`config.mk`:
```
export PLATFORM = ihp-sg13g2
export DESIGN_NAME = sys_ctrl_gen_flat
export DESIGN_NICKNAME = d
export VERILOG_FILES = /design/src/rtl/sys_ctrl_if.sv /design/src/rtl/sys_ctrl_gen.sv /design/src/flat_wrapper.sv
export SDC_FILE = /design/constraint.sdc
export NUM_CORES = 1
export LEC_CHECK = 0
export BUFFER_PORTS_ARGS = -buffer_cell sg13g2_buf_2
export CAP_MARGIN = 40
export CORE_MARGIN = 25
export CORE_UTILIZATION = 50
export CTS_CLUSTER_DIAMETER = 100
export DETAILED_ROUTE_END_ITERATION = 12
export GPL_TIMING_DRIVEN = 1
export PLACE_DENSITY = 0.76
export SYNTH_ARGS = -nofsm -noshare
export SYNTH_HDL_FRONTEND = slang
export SYNTH_SLANG_ARGS = --single-unit
```
`constraint.sdc`:
```
create_clock -name CLK -period 1.48 [get_ports CLK]
set_input_delay 0.444 -clock CLK [delete_from_list [all_inputs] [get_ports CLK]]
set_output_delay 0.444 -clock CLK [all_outputs]
set_load 0.02 [all_outputs]
```
`src/rtl/sys_ctrl_if.sv`:
```
// sys_ctrl_if: bus between the UART command controller and its RX/TX, register file and ALU neighbours.
interface sys_ctrl_if #(
  parameter int DATA_W    = 8,
  parameter int ADDR_W    = 4,
  parameter int FUN_W     = 4,
  parameter int ALU_OUT_W = 16
);
  logic [DATA_W-1:0]    RX_P_DATA;
  logic                 RX_D_VLD;
  logic [DATA_W-1:0]    RdData;
  logic                 RdData_Valid;
  logic [ALU_OUT_W-1:0] ALU_OUT;
  logic                 OUT_Valid;
  logic                 TX_BUSY;
  logic                 ALU_EN;
  logic [FUN_W-1:0]     ALU_FUN;
  logic                 CLK_EN;
  logic [ADDR_W-1:0]    Address;
  logic                 WrEn;
  logic                 RdEn;
  logic [DATA_W-1:0]    WrData;
  logic [DATA_W-1:0]    TX_P_DATA;
  logic                 TX_D_VLD;
  logic                 clk_div_en;
  logic                 FRAME_ERR;
  modport master (
    input  RX_P_DATA, RX_D_VLD, RdData, RdData_Valid, ALU_OUT, OUT_Valid, TX_BUSY,
    output ALU_EN, ALU_FUN, CLK_EN, Address, WrEn, RdEn, WrData, TX_P_DATA, TX_D_VLD,
           clk_div_en, FRAME_ERR
  );
  modport slave (
    output RX_P_DATA, RX_D_VLD, RdData, RdData_Valid, ALU_OUT, OUT_Valid, TX_BUSY,
    input  ALU_EN, ALU_FUN, CLK_EN, Address, WrEn, RdEn, WrData, TX_P_DATA, TX_D_VLD,
           clk_div_en, FRAME_ERR
  );
endinterface

```
`src/rtl/sys_ctrl_gen.sv`:
```
// sys_ctrl_gen: decodes framed UART commands into register-file writes/reads and ALU operations,
// returning read data and ALU results over UART_TX, LSB byte first.
module sys_ctrl_gen #(
  parameter int                 DATA_W    = 8,
  parameter int                 ADDR_W    = 4,
  parameter int                 FUN_W     = 4,
  parameter int                 ALU_OUT_W = 16,
  parameter logic [2**FUN_W-1:0] WIDE_MASK = 16'h0004,
  parameter int                 TIMEOUT   = 1023,
  parameter logic [DATA_W-1:0]  CMD_WR    = 8'hAA,
  parameter logic [DATA_W-1:0]  CMD_RD    = 8'hBB,
  parameter logic [DATA_W-1:0]  CMD_OP    = 8'hCC,
  parameter logic [DATA_W-1:0]  CMD_NOP   = 8'hDD
) (
  input logic       CLK,
  input logic       RST,
  sys_ctrl_if.master bus
);
  localparam int NBYTES = ALU_OUT_W / DATA_W;
  localparam int CW     = $clog2(NBYTES + 1);
  localparam int TW     = $clog2(TIMEOUT + 2);

  typedef enum logic [3:0] {
    IDLE, WR_ADDR, WR_DATA, RD_ADDR, RD_WAIT, OP_A, OP_B, FUN, ALU_WAIT, TX_SEND
  } state_t;

  state_t               state_q, state_d;
  logic [ADDR_W-1:0]    addr_q, addr_d;
  logic [DATA_W-1:0]    wdata_q, wdata_d;
  logic                 wr_en_q, wr_en_d;
  logic                 rd_en_q, rd_en_d;
  logic                 alu_en_q, alu_en_d;
  logic [FUN_W-1:0]     fun_q, fun_d;
  logic                 clk_en_q, clk_en_d;
  logic [ALU_OUT_W-1:0] buf_q, buf_d;
  logic [CW-1:0]        cnt_q, cnt_d;
  logic [DATA_W-1:0]    tx_data_q, tx_data_d;
  logic                 tx_vld_q, tx_vld_d;
  logic                 err_q, err_d;
  logic                 div_en_q, div_en_d;
  logic [TW-1:0]        tmo_q, tmo_d;

  logic              rx, is_cmd, strobe, tmo_run, tmo_hit, send, rd_load, alu_load, wr_fire, alu_go;
  logic [DATA_W-1:0] b;

  always_comb begin
    rx       = bus.RX_D_VLD;
    b        = bus.RX_P_DATA;
    is_cmd   = b == CMD_WR || b == CMD_RD || b == CMD_OP || b == CMD_NOP;
    strobe   = rx || bus.RdData_Valid || bus.OUT_Valid;
    tmo_run  = state_q != IDLE && state_q != TX_SEND;
    tmo_hit  = TIMEOUT != 0 && tmo_run && !strobe && tmo_q == TW'(TIMEOUT - 1);
    // one idle cycle after every strobe guarantees the 2-cycle minimum spacing
    send     = state_q == TX_SEND && !bus.TX_BUSY && !tx_vld_q;
    rd_load  = state_q == RD_WAIT && bus.RdData_Valid;
    alu_load = state_q == ALU_WAIT && bus.OUT_Valid;
    wr_fire  = rx && (state_q == WR_DATA || state_q == OP_A || state_q == OP_B);
    alu_go   = rx && state_q == FUN;
  end

  always_ff @(posedge CLK or negedge RST) begin
    if (!RST) begin
      state_q   <= IDLE;
      addr_q    <= '0;
      wdata_q   <= '0;
      wr_en_q   <= 1'b0;
      rd_en_q   <= 1'b0;
      alu_en_q  <= 1'b0;
      fun_q     <= '0;
      clk_en_q  <= 1'b0;
      buf_q     <= '0;
      cnt_q     <= '0;
      tx_data_q <= '0;
      tx_vld_q  <= 1'b0;
      err_q     <= 1'b0;
      div_en_q  <= 1'b0;
      tmo_q     <= '0;
    end else begin
      state_q   <= state_d;
      addr_q    <= addr_d;
      wdata_q   <= wdata_d;
      wr_en_q   <= wr_en_d;
      rd_en_q   <= rd_en_d;
      alu_en_q  <= alu_en_d;
      fun_q     <= fun_d;
      clk_en_q  <= clk_en_d;
      buf_q     <= buf_d;
      cnt_q     <= cnt_d;
      tx_data_q <= tx_data_d;
      tx_vld_q  <= tx_vld_d;
      err_q     <= err_d;
      div_en_q  <= div_en_d;
      tmo_q     <= tmo_d;
    end
  end

  always_comb begin
    state_d = state_q;
    case (state_q)
      IDLE:     if (rx) state_d = b == CMD_WR ? WR_ADDR : b == CMD_RD ? RD_ADDR :
                                  b == CMD_OP ? OP_A : b == CMD_NOP ? FUN : IDLE;
      WR_ADDR:  if (rx) state_d = WR_DATA;
      WR_DATA:  if (rx) state_d = IDLE;
      RD_ADDR:  if (rx) state_d = RD_WAIT;
      RD_WAIT:  if (bus.RdData_Valid) state_d = TX_SEND;
      OP_A:     if (rx) state_d = OP_B;
      OP_B:     if (rx) state_d = FUN;
      FUN:      if (rx) state_d = ALU_WAIT;
      ALU_WAIT: if (bus.OUT_Valid) state_d = TX_SEND;
      TX_SEND:  if (send && cnt_q == CW'(1)) state_d = IDLE;
      default:  state_d = IDLE;
    endcase
    if (tmo_hit) state_d = IDLE;
  end

  always_comb begin
    addr_d    = (rx && (state_q == WR_ADDR || state_q == RD_ADDR)) ? b[ADDR_W-1:0] :
                (rx && state_q == OP_B) ? ADDR_W'(1) :
                (rx && (state_q == OP_A || (state_q == IDLE && b == CMD_OP))) ? '0 : addr_q;
    wdata_d   = wr_fire ? b : wdata_q;
    wr_en_d   = wr_fire;
    rd_en_d   = rx && state_q == RD_ADDR;
    alu_en_d  = alu_go;
    fun_d     = alu_go ? b[FUN_W-1:0] : fun_q;
    // the ALU clock stays on until its result has been fully shifted out
    clk_en_d  = state_d == FUN || state_d == ALU_WAIT || (state_d == TX_SEND && clk_en_q);
    buf_d     = rd_load ? ALU_OUT_W'(bus.RdData) : alu_load ? bus.ALU_OUT :
                send ? buf_q >> DATA_W : buf_q;
    cnt_d     = rd_load ? CW'(1) : alu_load ? (WIDE_MASK[fun_q] ? CW'(NBYTES) : CW'(1)) :
                send ? cnt_q - CW'(1) : cnt_q;
    tx_data_d = send ? buf_q[DATA_W-1:0] : tx_data_q;
    tx_vld_d  = send;
    err_d     = (rx && state_q == IDLE && !is_cmd) ||
                (rx && (state_q == RD_WAIT || state_q == ALU_WAIT || state_q == TX_SEND)) || tmo_hit;
    div_en_d  = 1'b1;
    tmo_d     = (!tmo_run || strobe || state_d != state_q) ? '0 : tmo_q + TW'(1);
  end

  assign bus.ALU_EN     = alu_en_q;
  assign bus.ALU_FUN    = fun_q;
  assign bus.CLK_EN     = clk_en_q;
  assign bus.Address    = addr_q;
  assign bus.WrEn       = wr_en_q;
  assign bus.RdEn       = rd_en_q;
  assign bus.WrData     = wdata_q;
  assign bus.TX_P_DATA  = tx_data_q;
  assign bus.TX_D_VLD   = tx_vld_q;
  assign bus.clk_div_en = div_en_q;
  assign bus.FRAME_ERR  = err_q;
endmodule

```
`src/flat_wrapper.sv`:
```
// flat-port wrapper written by rule: the top's interface ports become plain ports
module sys_ctrl_gen_flat 
#(
  parameter int                 DATA_W    = 8,
  parameter int                 ADDR_W    = 4,
  parameter int                 FUN_W     = 4,
  parameter int                 ALU_OUT_W = 16,
  parameter logic [2**FUN_W-1:0] WIDE_MASK = 16'h0004,
  parameter int                 TIMEOUT   = 1023,
  parameter logic [DATA_W-1:0]  CMD_WR    = 8'hAA,
  parameter logic [DATA_W-1:0]  CMD_RD    = 8'hBB,
  parameter logic [DATA_W-1:0]  CMD_OP    = 8'hCC,
  parameter logic [DATA_W-1:0]  CMD_NOP   = 8'hDD
)
  (CLK, RST, bus_RX_P_DATA, bus_RX_D_VLD, bus_RdData, bus_RdData_Valid, bus_ALU_OUT, bus_OUT_Valid, bus_TX_BUSY, bus_ALU_EN, bus_ALU_FUN, bus_CLK_EN, bus_Address, bus_WrEn, bus_RdEn, bus_WrData, bus_TX_P_DATA, bus_TX_D_VLD, bus_clk_div_en, bus_FRAME_ERR);
  sys_ctrl_if #(.DATA_W(DATA_W), .ADDR_W(ADDR_W), .FUN_W(FUN_W), .ALU_OUT_W(ALU_OUT_W)) bus_i ();
  input logic CLK;
  input logic RST;
  input wire logic [$bits(bus_i.RX_P_DATA)-1:0] bus_RX_P_DATA;
  input wire logic [$bits(bus_i.RX_D_VLD)-1:0] bus_RX_D_VLD;
  input wire logic [$bits(bus_i.RdData)-1:0] bus_RdData;
  input wire logic [$bits(bus_i.RdData_Valid)-1:0] bus_RdData_Valid;
  input wire logic [$bits(bus_i.ALU_OUT)-1:0] bus_ALU_OUT;
  input wire logic [$bits(bus_i.OUT_Valid)-1:0] bus_OUT_Valid;
  input wire logic [$bits(bus_i.TX_BUSY)-1:0] bus_TX_BUSY;
  output wire logic [$bits(bus_i.ALU_EN)-1:0] bus_ALU_EN;
  output wire logic [$bits(bus_i.ALU_FUN)-1:0] bus_ALU_FUN;
  output wire logic [$bits(bus_i.CLK_EN)-1:0] bus_CLK_EN;
  output wire logic [$bits(bus_i.Address)-1:0] bus_Address;
  output wire logic [$bits(bus_i.WrEn)-1:0] bus_WrEn;
  output wire logic [$bits(bus_i.RdEn)-1:0] bus_RdEn;
  output wire logic [$bits(bus_i.WrData)-1:0] bus_WrData;
  output wire logic [$bits(bus_i.TX_P_DATA)-1:0] bus_TX_P_DATA;
  output wire logic [$bits(bus_i.TX_D_VLD)-1:0] bus_TX_D_VLD;
  output wire logic [$bits(bus_i.clk_div_en)-1:0] bus_clk_div_en;
  output wire logic [$bits(bus_i.FRAME_ERR)-1:0] bus_FRAME_ERR;
  assign bus_i.RX_P_DATA = bus_RX_P_DATA;
  assign bus_i.RX_D_VLD = bus_RX_D_VLD;
  assign bus_i.RdData = bus_RdData;
  assign bus_i.RdData_Valid = bus_RdData_Valid;
  assign bus_i.ALU_OUT = bus_ALU_OUT;
  assign bus_i.OUT_Valid = bus_OUT_Valid;
  assign bus_i.TX_BUSY = bus_TX_BUSY;
  assign bus_ALU_EN = bus_i.ALU_EN;
  assign bus_ALU_FUN = bus_i.ALU_FUN;
  assign bus_CLK_EN = bus_i.CLK_EN;
  assign bus_Address = bus_i.Address;
  assign bus_WrEn = bus_i.WrEn;
  assign bus_RdEn = bus_i.RdEn;
  assign bus_WrData = bus_i.WrData;
  assign bus_TX_P_DATA = bus_i.TX_P_DATA;
  assign bus_TX_D_VLD = bus_i.TX_D_VLD;
  assign bus_clk_div_en = bus_i.clk_div_en;
  assign bus_FRAME_ERR = bus_i.FRAME_ERR;
  sys_ctrl_gen #(.DATA_W(DATA_W), .ADDR_W(ADDR_W), .FUN_W(FUN_W), .ALU_OUT_W(ALU_OUT_W), .WIDE_MASK(WIDE_MASK), .TIMEOUT(TIMEOUT), .CMD_WR(CMD_WR), .CMD_RD(CMD_RD), .CMD_OP(CMD_OP), .CMD_NOP(CMD_NOP)) u_core (.CLK(CLK), .RST(RST), .bus(bus_i));
endmodule
```
==> results of run 1 <==
==> worst paths after layout <==
path / start / endpoint / cells past startpoint
max in group asynchronous: RST / u_core.buf_q[7] / 3
worst max register to register: u_core.state_q[1] / u_core.bus.CLK_EN / 7
min in group asynchronous: RST / u_core.bus.Address[2] / 1
worst min register to register: u_core.tmo_q[0] / u_core.tmo_q[0] / 1
worst max-delay path: u_core.state_q[1] / u_core.bus.CLK_EN / 7
worst min-delay path: u_core.tmo_q[0] / u_core.tmo_q[0] / 1
==> flip-flops by register name (all words and copies together), names as in the netlist, 2 cells and up <==
| register | cells |
|---|---|
| u_core.cnt_q | 2 |
| u_core.buf_q | 16 |
| u_core.bus.Address | 4 |
| u_core.tmo_q | 11 |
| u_core.bus.TX_P_DATA | 8 |
| u_core.state_q | 4 |
| u_core.bus.ALU_FUN | 4 |
| u_core.bus.WrData | 8 |
==> placed cells by master, fill, tap and decap left out, types with 2 or more instances in the layout <==
cell / count
dfrbpq_1: 64
xor2_1: 2
mux2_1: 21
nor4_1: 3
nand2_1: 20
nor2b_1: 11
a22oi_1: 29
and2_1: 18
nand3_1: 5
or2_1: 2
a21o_1: 3
nor3_2: 2
buf_8: 18
nor2_1: 20
nand3b_1: 4
inv_1: 16
buf_2: 72
xnor2_1: 10
nor3_1: 5
nand2b_1: 7
nand4_1: 3
and3_1: 3
o21ai_1: 10
buf_1: 33
a21oi_1: 5
a221oi_1: 4
and4_1: 3
==> metal layers <==
layer	part of all wire (%)	GRT usage, %
Metal3	39	9.16
Metal4	3.7	0
Metal5	0	0
Metal2	58	17.8
==> cell families (layout without fill, tap and decap cells) <==
logic type,Yosys count,after routing,synth area share [%]
AND/OR/NAND/NOR,109,109,18.3
flip-flops,64,64,57.7
AO/OA/AOI/OAI,51,51,10.1
buffers and inverters,29,140,3.51
multiplexers,21,21,7.02
XOR/XNOR,12,12,3.21
other,1,1,0.134
==> power by group through the flow <==
stage / combinational, µW / sequential [µW] / clock [µW]
after floorplan: 514 / 3290 / 0
after global placement: 1040 / 3190 / 0
after detailed placement: 1070 / 3210 / 0
after CTS: 1080 / 3190 / 1280
after global routing: 1180 / 3230 / 1360
final: 1070 / 3180 / 1270
==> per-stage QoR <==
step,util [%],power (µW),worst slack [ns],hold slack (ns)
finish,63.0,5520,0.179,0.296
detailed placement,59.2,4280,0.101,0.290
global route,63.0,5770,0.0652,0.286
CTS,62.9,5550,0.118,0.295
floorplan,-,3800,0.235,0.259
global placement,59.2,4230,0.134,0.273
==> cell type report <==
| type | instances | area [µm²] | area share (%) |
|---|---|---|---|
| tie cells | 1 | 7.26 | 0.109 |
| inverters | 16 | 87.1 | 1.31 |
| multi-input cells | 193 | 2100 | 31.6 |
| clock buffers | 17 | 392 | 5.88 |
| repair buffers | 107 | 940 | 14.1 |
| flip-flops and latches | 64 | 3140 | 47.0 |
==> results.py, run 1 <==
metrics = {
    "sta": {
        "drv_fanout": 1,
        "fin_crit_ns": 1.30,
        "clock_skew_ns": 0.00226,
        "slew_violations": 0,
        "rsz0062_at_grt": "no",
        "setup_tns_ns": 0,
        "worst_pin_slew_ns": 0.236,
        "finalSetupViolCount": 0,
        "fmax_ghz": 0.769,
        "finalHoldViolCount": 0,
        "finalCritPeriodShare_pct": 87.9,
        "slew-limit-headroom_pct": 90.6,
    },
    "synth": {
        "ys_ff_latch": 64,
        "yosysMostFrequentCell": "dfrbpq_1",
        "syn_nets": 325,
        "synth_area_leaders": "dfrbpq_1 58%, mux2_1 7.0%, a22oi_1 5.8%",
        "ys_types": 30,
        "syn_inst": 287,
        "ys.flop_type": "dfrbpq_1",
        "synth_common_cells": "64 x dfrbpq_1, 29 x a22oi_1, 21 x mux2_1",
        "yosysSeqAreaShare_pct": 57.7,
        "synth.avg_cell_area_um2": 18.9,
        "synth_top_cell_area_share_pct": 57.7,
        "yosysTopAreaCell": "dfrbpq_1",
        "yosys_warnings": 1,
        "synth_area_um2": 5430,
    },
    "setup_path": {
        "crit_family": "simple AND/OR/NAND/NOR gates",
        "worst-path-max-fanout": 7,
        "r2r_slack_ns": 0.18,
        "worstPathArrival_ns": 1.50,
        "end_kind": "flop",
        "path_buf_inv": 2,
        "critPathKind": "reg2reg",
        "crit_path_cell_trace": "nor4_1 > buf_1 > and2_1 > nand3b_1 > a221oi_1 > inv_1 > o21ai_1",
        "slowest_delay_ns": 0.24,
        "worstPathRequired_ns": 1.68,
        "slowest_stage": "dfrbpq_1",
        "critPathLaunchType": "flop",
    },
    "placement": {
        "port_buffers": 68,
        "hpwl_um": 8720,
        "dp_cells": 381,
        "postPlaceCellArea_um2": 6270,
        "place_congestion": 0.497,
    },
    "clocking": {
        "cts_hold_buffers": 0,
        "clk_path_buf_depth": 2,
        "ctsResizeCount": 0,
        "clkTransAtPathRegs_ns": 0.03,
        "clock_latency_ns": 0.33,
        "cts-root-buf": "buf_4",
        "cts_tree": "built",
        "numCtsBuffers": 17,
        "cts_setup_buffers": 0,
        "cts_sinks": 64,
        "cts_max_level": 4,
    },
    "power_and_ir_drop": {
        "p_switching_uw": 1220,
        "p_clk_share_pct": 22.9,
        "p_comb_share_pct": 19.4,
        "pwr-share-seq_pct": 57.7,
        "total_leakage_power_uw": 0.287,
        "internal_power_uw": 4300,
        "switching_share_pct": 22.1,
        "p_per_area_nw_per_um2": 828,
        "ir_drop_mv": 17.4,
    },
    "drt": {
        "drt-total-wl_um": 10900,
        "vias": 2494,
        "wirelength_metal2_um": 6310,
        "drtIter0Drc": 163,
        "via_per_inst": 6.27,
        "drc_errors": 0,
        "ant_nets": 0,
        "wire_per_inst_um": 27.5,
        "wl_metal3_um": 4220,
        "wl_metal4_um": 403,
        "dr.pass1.iters": 4,
    },
    "layout": {
        "antenna_cells": 0,
        "drive_gt1_share_pct": 23.9,
        "layout.cells.non_filler": 398,
        "nFillCells": 534,
        "area_growth_pct": 22.8,
        "design_area_um2": 6670,
        "fin_nets": 438,
    },
    "die": {
        "num_tap_cells": 0,
        "die_y_um": 154,
        "rows": 27,
        "ios": 69,
        "die_area_um2": 23800,
        "fp.dieW_um": 154,
        "start_util_pct": 51.3,
        "core-area_um2": 10600,
    },
    "global_routing": {
        "grt_pass1_wl_um": 17000,
        "grtUsageTotal_pct": 6.49,
        "grt_antenna_before_repair": 0,
        "grt_pass1_vias": 2547,
        "overflow": 0,
        "grt_max_degree": 17,
    },
    "hold_path": {
        "hold_class": "reg2reg",
    },
    "outcome": {
        "run_status": "finished with violations",
        "violations": "max-fanout violations",
    },
    "flow_run": {
        "drv_cap": 0,
    },
}
Power figures use the tool's default switching activity.
==> inputs of run 2 (changes only) <==
Settings changed: REMOVE_ABC_BUFFERS set to 1.
==> run 2 against run 1 <==
The flow still finishes with violations (max-fanout violations). Critical path depth is 1 lower. Register-to-register slack got worse by 0.02 ns. First-iteration DRC count down 0.61%. Total power fell by 0.49%. Critical endpoint is now u_core.cnt_q[1]. Highest routed layer is now Metal5.
==> results.py, run 2 (synthesis gave the netlist of run 1 again) <==
metrics = {
    "die": {
        "die_area_um2": 23800,
        "fp.dieW_um": 154,
        "core-area_um2": 10600,
        "num_tap_cells": 0,
        "rows": 27,
        "start_util_pct": 51.3,
        "ios": 69,
        "die_y_um": 154,
    },
    "clocking": {
        "cts_hold_buffers": 0,
        "clkTransAtPathRegs_ns": 0.03,
        "clk_path_buf_depth": 2,
        "numCtsBuffers": 17,
        "cts_tree": "built",
        "cts-root-buf": "buf_4",
        "clock_latency_ns": 0.33,
        "cts_sinks": 64,
        "cts_max_level": 4,
    },
    "setup_path": {
        "worstPathRequired_ns": 1.69,
        "r2r_end": "u_core.cnt_q[1]",
        "r2r_slack_ns": 0.16,
        "reg2reg_from": "u_core.state_q[0]",
        "worst-path-max-fanout": 8,
        "critPathLaunchType": "flop",
        "worstPathArrival_ns": 1.53,
        "end_kind": "flop",
        "reg2reg_depth": 6,
        "critPathKind": "reg2reg",
    },
    "power_and_ir_drop": {
        "ir_drop_mv": 8.15,
        "p_per_area_nw_per_um2": 828,
        "totalPowerFinal_uw": 5490,
        "total_leakage_power_uw": 0.290,
    },
    "layout": {
        "antenna_cells": 0,
        "layout.cells.non_filler": 396,
        "fin_nets": 436,
        "reg_top3": "u_core.buf_q x16, u_core.tmo_q x11",
        "final_common_cell": "buf_2",
        "area_growth_pct": 22.2,
        "largest_reg_flops": 16,
        "drive_gt1_share_pct": 23.7,
        "regMostFlops": "u_core.buf_q",
        "layout_common_cells": "72 x buf_2, 64 x dfrbpq_1, 31 x buf_1",
        "nFillCells": 529,
    },
    "outcome": {
        "violations": "max-fanout violations",
        "run_status": "finished with violations",
    },
    "hold_path": {
        "holdPathEnd": "u_core.tmo_q[0]",
        "worstHoldStart": "u_core.tmo_q[0]",
        "hold_class": "reg2reg",
        "hold_depth": 1,
    },
    "drt": {
        "via_per_inst": 6.09,
        "ant_nets": 0,
        "wire_per_inst_um": 26.8,
        "vias": 2411,
        "drc_errors": 0,
        "drt-total-wl_um": 10600,
        "drtIter0Drc": 162,
        "dr.pass1.iters": 4,
    },
    "flow_run": {
        "drv_cap": 0,
    },
    "sta": {
        "rsz0062_at_grt": "no",
        "worst_pin_slew_ns": 0.301,
        "finalCritPeriodShare_pct": 89.0,
        "slew-limit-headroom_pct": 88.0,
        "drv_fanout": 1,
        "finalHoldViolCount": 0,
        "fin_crit_ns": 1.32,
        "hold_ws_ns": 0.283,
        "slew_violations": 0,
        "fmax_ghz": 0.759,
        "finalSetupViolCount": 0,
        "clock_skew_ns": 0.00460,
    },
    "global_routing": {
        "grt_pass1_vias": 2547,
        "grt_pass1_wl_um": 16800,
        "grt_antenna_before_repair": 0,
        "grtUsageTotal_pct": 6.30,
        "grt_max_degree": 17,
        "overflow": 0,
    },
    "placement": {
        "port_buffers": 68,
        "dp_cells": 377,
        "hpwl_um": 8210,
        "place_congestion": 0.511,
    },
}
==> run 2: cell count changes in the layout (fill, tap and decap cells not counted), sizes merged <==
cell / delta
buf: -2
==> run 2: what timing repair did <==
item	4_1_cts	5_1_grt
setup buffers	0	2
gates resized for setup	0	0
setup endpoints to repair	0	3
==> run 2: layer usage <==
layer   vias up  routed length, µm  share of wire, %  track usage [%]
Metal1     1276                  -                 -                -
Metal5        -                  7             0.066                0
Metal4        3                151               1.4                0
Metal3       46               4240                40             9.07
Metal2     1086               6210                59             17.1
==> run 2: worst max-delay path by stage <==
| stage | slack, ns | endpoint | depth (start not counted) | from |
|---|---|---|---|---|
| 2_1_floorplan | -0.23 | u_core.buf_q[0] | 4 | bus_TX_BUSY |
| 3_3_place_gp | 0.1 | u_core.tmo_q[0] | 8 | bus_TX_BUSY |
| 3_5_place_dp | 0.08 | u_core.tmo_q[2] | 8 | bus_TX_BUSY |
| 4_1_cts | 0.15 | u_core.buf_q[7] | 6 | u_core.state_q[0] |
| 5_1_grt | 0.04 | u_core.buf_q[7] | 6 | u_core.state_q[0] |
| 6_report | 0.16 | u_core.cnt_q[1] | 6 | u_core.state_q[0] |
==> run 2: where the power goes <==
group | total [µW] | internal, µW | switching (µW)
combinational | 1020 | 463 | 561
sequential | 3190 | 3010 | 180
clock | 1280 | 812 | 466
total | 5490 | 4280 | 1210
==> run 2: per-stage QoR <==
step,setup WS (ns),util [%],TNS [ns],cell area (µm²)
floorplan,-0.231,-,-3.68,5330
global placement,0.0950,58.9,0,6230
detailed placement,0.0815,58.9,0,6230
CTS,0.154,62.6,0,6620
global route,0.0396,62.7,0,6640
finish,0.162,62.7,0,6640
==> run 2: cell type report <==
type | count | area (µm²) | area share [%]
repair buffers | 105 | 916 | 13.8
tie cells | 1 | 7.26 | 0.109
multi-input cells | 193 | 2100 | 31.6
clock buffers | 17 | 392 | 5.91
inverters | 16 | 87.1 | 1.31
flip-flops and latches | 64 | 3140 | 47.3
==> run 2: critical path, stage by stage, from the launching register on <==
cell and delay, ns:
dfrbpq_1 0.26, nand2b_1 0.20, nor4_2 0.28, buf_1 0.14, o21ai_1 0.08, a221oi_1 0.19, nor2_1 0.06
==> inputs of run 3 (changes only) <==
Settings changed: CORE_UTILIZATION 50 to 49, PLACE_DENSITY 0.76 to 0.77.
Clock period 1.48 ns to 1.1 ns, I/O delays scaled along.
==> run 3 against run 2 <==
The run ends with max-fanout violations, negative setup slack unresolved. Setup slack lost 0.23 ns. Via count up 8.1%. Global-route usage is 0.29 points higher. Fmax up 13%. Largest power group unchanged.
==> results.py, run 3 (synthesis gave the netlist of run 1 again) <==
metrics = {
    "sta": {
        "finalHoldViolCount": 0,
        "worst_slack_ns": -0.0644,
        "slew-limit-headroom_pct": 92.4,
        "finalCritPeriodShare_pct": 106,
        "setup_tns_ns": -1.43,
        "fmax_ghz": 0.859,
        "fin_crit_ns": 1.16,
        "rsz0062_at_grt": "yes",
        "finalSetupViolCount": 41,
        "drv_fanout": 1,
        "worst_pin_slew_ns": 0.190,
        "clock_skew_ns": 0.00395,
        "slew_violations": 0,
    },
    "placement": {
        "port_buffers": 68,
        "postPlaceCellArea_um2": 6720,
        "hpwl_um": 8970,
        "place_congestion": 0.526,
        "dp_cells": 426,
    },
    "setup_path": {
        "critPathKind": "reg2reg",
        "reg2reg_from": "u_core.state_q[2]",
        "end_kind": "flop",
        "r2r_end": "u_core.bus.TX_P_DATA[3]",
        "slowest_delay_ns": 0.19,
        "slowest_stage": "dfrbpq_2",
        "crit_path_cell_trace": "buf_2 > nand2b_2 > nor4_2 > buf_2 > buf_8 > buf_16 > mux2_1",
        "worstPathRequired_ns": 1.31,
        "critPathLaunch": "u_core.state_q[2]",
        "path_buf_inv": 4,
        "cpMostUsedCell": "buf_2",
        "r2r_slack_ns": -0.06,
        "worst-path-max-fanout": 7,
        "worstPathArrival_ns": 1.38,
        "crit_family": "buffers and inverters",
        "reg2reg_depth": 7,
        "critPathLaunchType": "flop",
    },
    "layout": {
        "reg_top3": "u_core.buf_q x16, u_core.tmo_q x11",
        "layout_common_cells": "85 x buf_2, 60 x dfrbpq_1, 50 x buf_1",
        "area_growth_pct": 39.1,
        "drive_gt1_share_pct": 32.7,
        "layout.cells.non_filler": 453,
        "largest_reg_flops": 16,
        "final_common_cell": "buf_2",
        "nFillCells": 508,
        "design_area_um2": 7550,
        "regMostFlops": "u_core.buf_q",
        "antenna_cells": 0,
        "fin_nets": 493,
    },
    "clocking": {
        "cts_sinks": 64,
        "cts_tree": "built",
        "clock_latency_ns": 0.33,
        "cts_hold_buffers": 0,
        "numCtsBuffers": 17,
        "cts-root-buf": "buf_4",
        "cts_max_level": 4,
        "clkTransAtPathRegs_ns": 0.03,
        "clk_path_buf_depth": 2,
    },
    "drt": {
        "wirelength_metal2_um": 6630,
        "via_per_inst": 5.75,
        "wl_metal3_um": 4630,
        "dr.pass1.iters": 4,
        "vias": 2606,
        "drc_errors": 0,
        "drtIter0Drc": 237,
        "wire_per_inst_um": 25.4,
        "ant_nets": 0,
        "wl_metal4_um": 246,
        "drt-total-wl_um": 11500,
    },
    "die": {
        "die_y_um": 155,
        "num_tap_cells": 0,
        "ios": 69,
        "fp.dieW_um": 155,
        "core-area_um2": 10700,
        "die_area_um2": 24100,
        "start_util_pct": 50.8,
        "rows": 27,
    },
    "power_and_ir_drop": {
        "switching_share_pct": 22.1,
        "p_switching_uw": 1740,
        "internal_power_uw": 6140,
        "ir_drop_mv": 10.5,
        "p_clk_share_pct": 21.8,
        "p_comb_share_pct": 23.8,
        "pwr-share-seq_pct": 54.5,
        "total_leakage_power_uw": 0.255,
        "p_per_area_nw_per_um2": 1040,
    },
    "global_routing": {
        "grt_pass1_wl_um": 17600,
        "overflow": 0,
        "grt_pass1_vias": 2714,
        "grt_antenna_before_repair": 0,
        "grtUsageTotal_pct": 6.59,
        "grt_max_degree": 17,
    },
    "outcome": {
        "violations": "max-fanout violations, negative setup slack",
        "run_status": "finished with violations",
    },
    "hold_path": {
        "hold_depth": 3,
        "holdPathEnd": "u_core.buf_q[0]",
        "worstHoldStart": "bus_ALU_OUT[0]",
        "hold_class": "in2reg",
    },
    "flow_run": {
        "drv_cap": 0,
    },
}
-- run 3: changes by cell type in the layout (fill, tap and decap cells not counted), sizes merged --
| cell | before | now |
|---|---|---|
| buf | 122 | 179 |
-- run 3: worst max path at each step --
stage                                    to  slack, ns  cells after the start
global placement            u_core.cnt_q[1]      -0.09                      8
finish              u_core.bus.TX_P_DATA[3]      -0.06                      7
floorplan                   u_core.buf_q[0]      -0.60                      5
CTS                         u_core.cnt_q[1]      -0.12                      8
global route                u_core.buf_q[6]      -0.15                      9
detailed placement          u_core.cnt_q[1]      -0.15                      8
-- run 3: power by group through the flow --
stage          Sequential, µW  Clock [µW]  Combinational, µW
2_1_floorplan            4460           0                627
4_1_cts                  4290        1750               1750
3_3_place_gp             4280           0               1550
3_5_place_dp             4300           0               1590
6_report                 4290        1720               1870
5_1_grt                  4350        1860               2060
-- run 3: metal layers --
metal | part of all wire, % | track usage, % | up-vias
Metal3 | 40 | 9.49 | 68
Metal2 | 58 | 17.9 | 1141
Metal1 | - | - | 1395
Metal5 | 0.026 | 0 | -
Metal4 | 2.1 | 0 | 2
-- run 3: timing repair --
item	4_1_cts	5_1_grt
setup buffers	5	6
gates resized for setup	23	28
endpoints found under the setup margin	52	57
endpoints found under the hold margin	0	0
pin swaps	29	23
cloned	0	0
-- run 3: worst register-to-register path: stages, from the launching register on --
cell and delay (ns):
dfrbpq_2 0.19, buf_2 0.08, nand2b_2 0.12, nor4_2 0.19, buf_2 0.14, buf_8 0.09, buf_16 0.08, mux2_1 0.16
-- run 3: final cells by class --
type | instances | area [µm²] | share of cell area, %
sequential | 64 | 3140 | 41.6
inverter | 16 | 87.1 | 1.15
clock buffer | 17 | 392 | 5.19
tie | 1 | 7.26 | 0.0961
timing repair buffer | 162 | 1770 | 23.4
multi-input combinational | 193 | 2150 | 28.5
-- run 3: metrics by stage --
step	util [%]	worst slack [ns]	total power, µW	hold WS (ns)
after floorplan	-	-0.596	5090	0.260
after global placement	63.0	-0.0880	5830	0.279
after detailed placement	63.0	-0.147	5900	0.287
after CTS	68.5	-0.123	7800	0.180
after global routing	70.7	-0.154	8270	0.167
final	70.7	-0.0644	7880	0.193
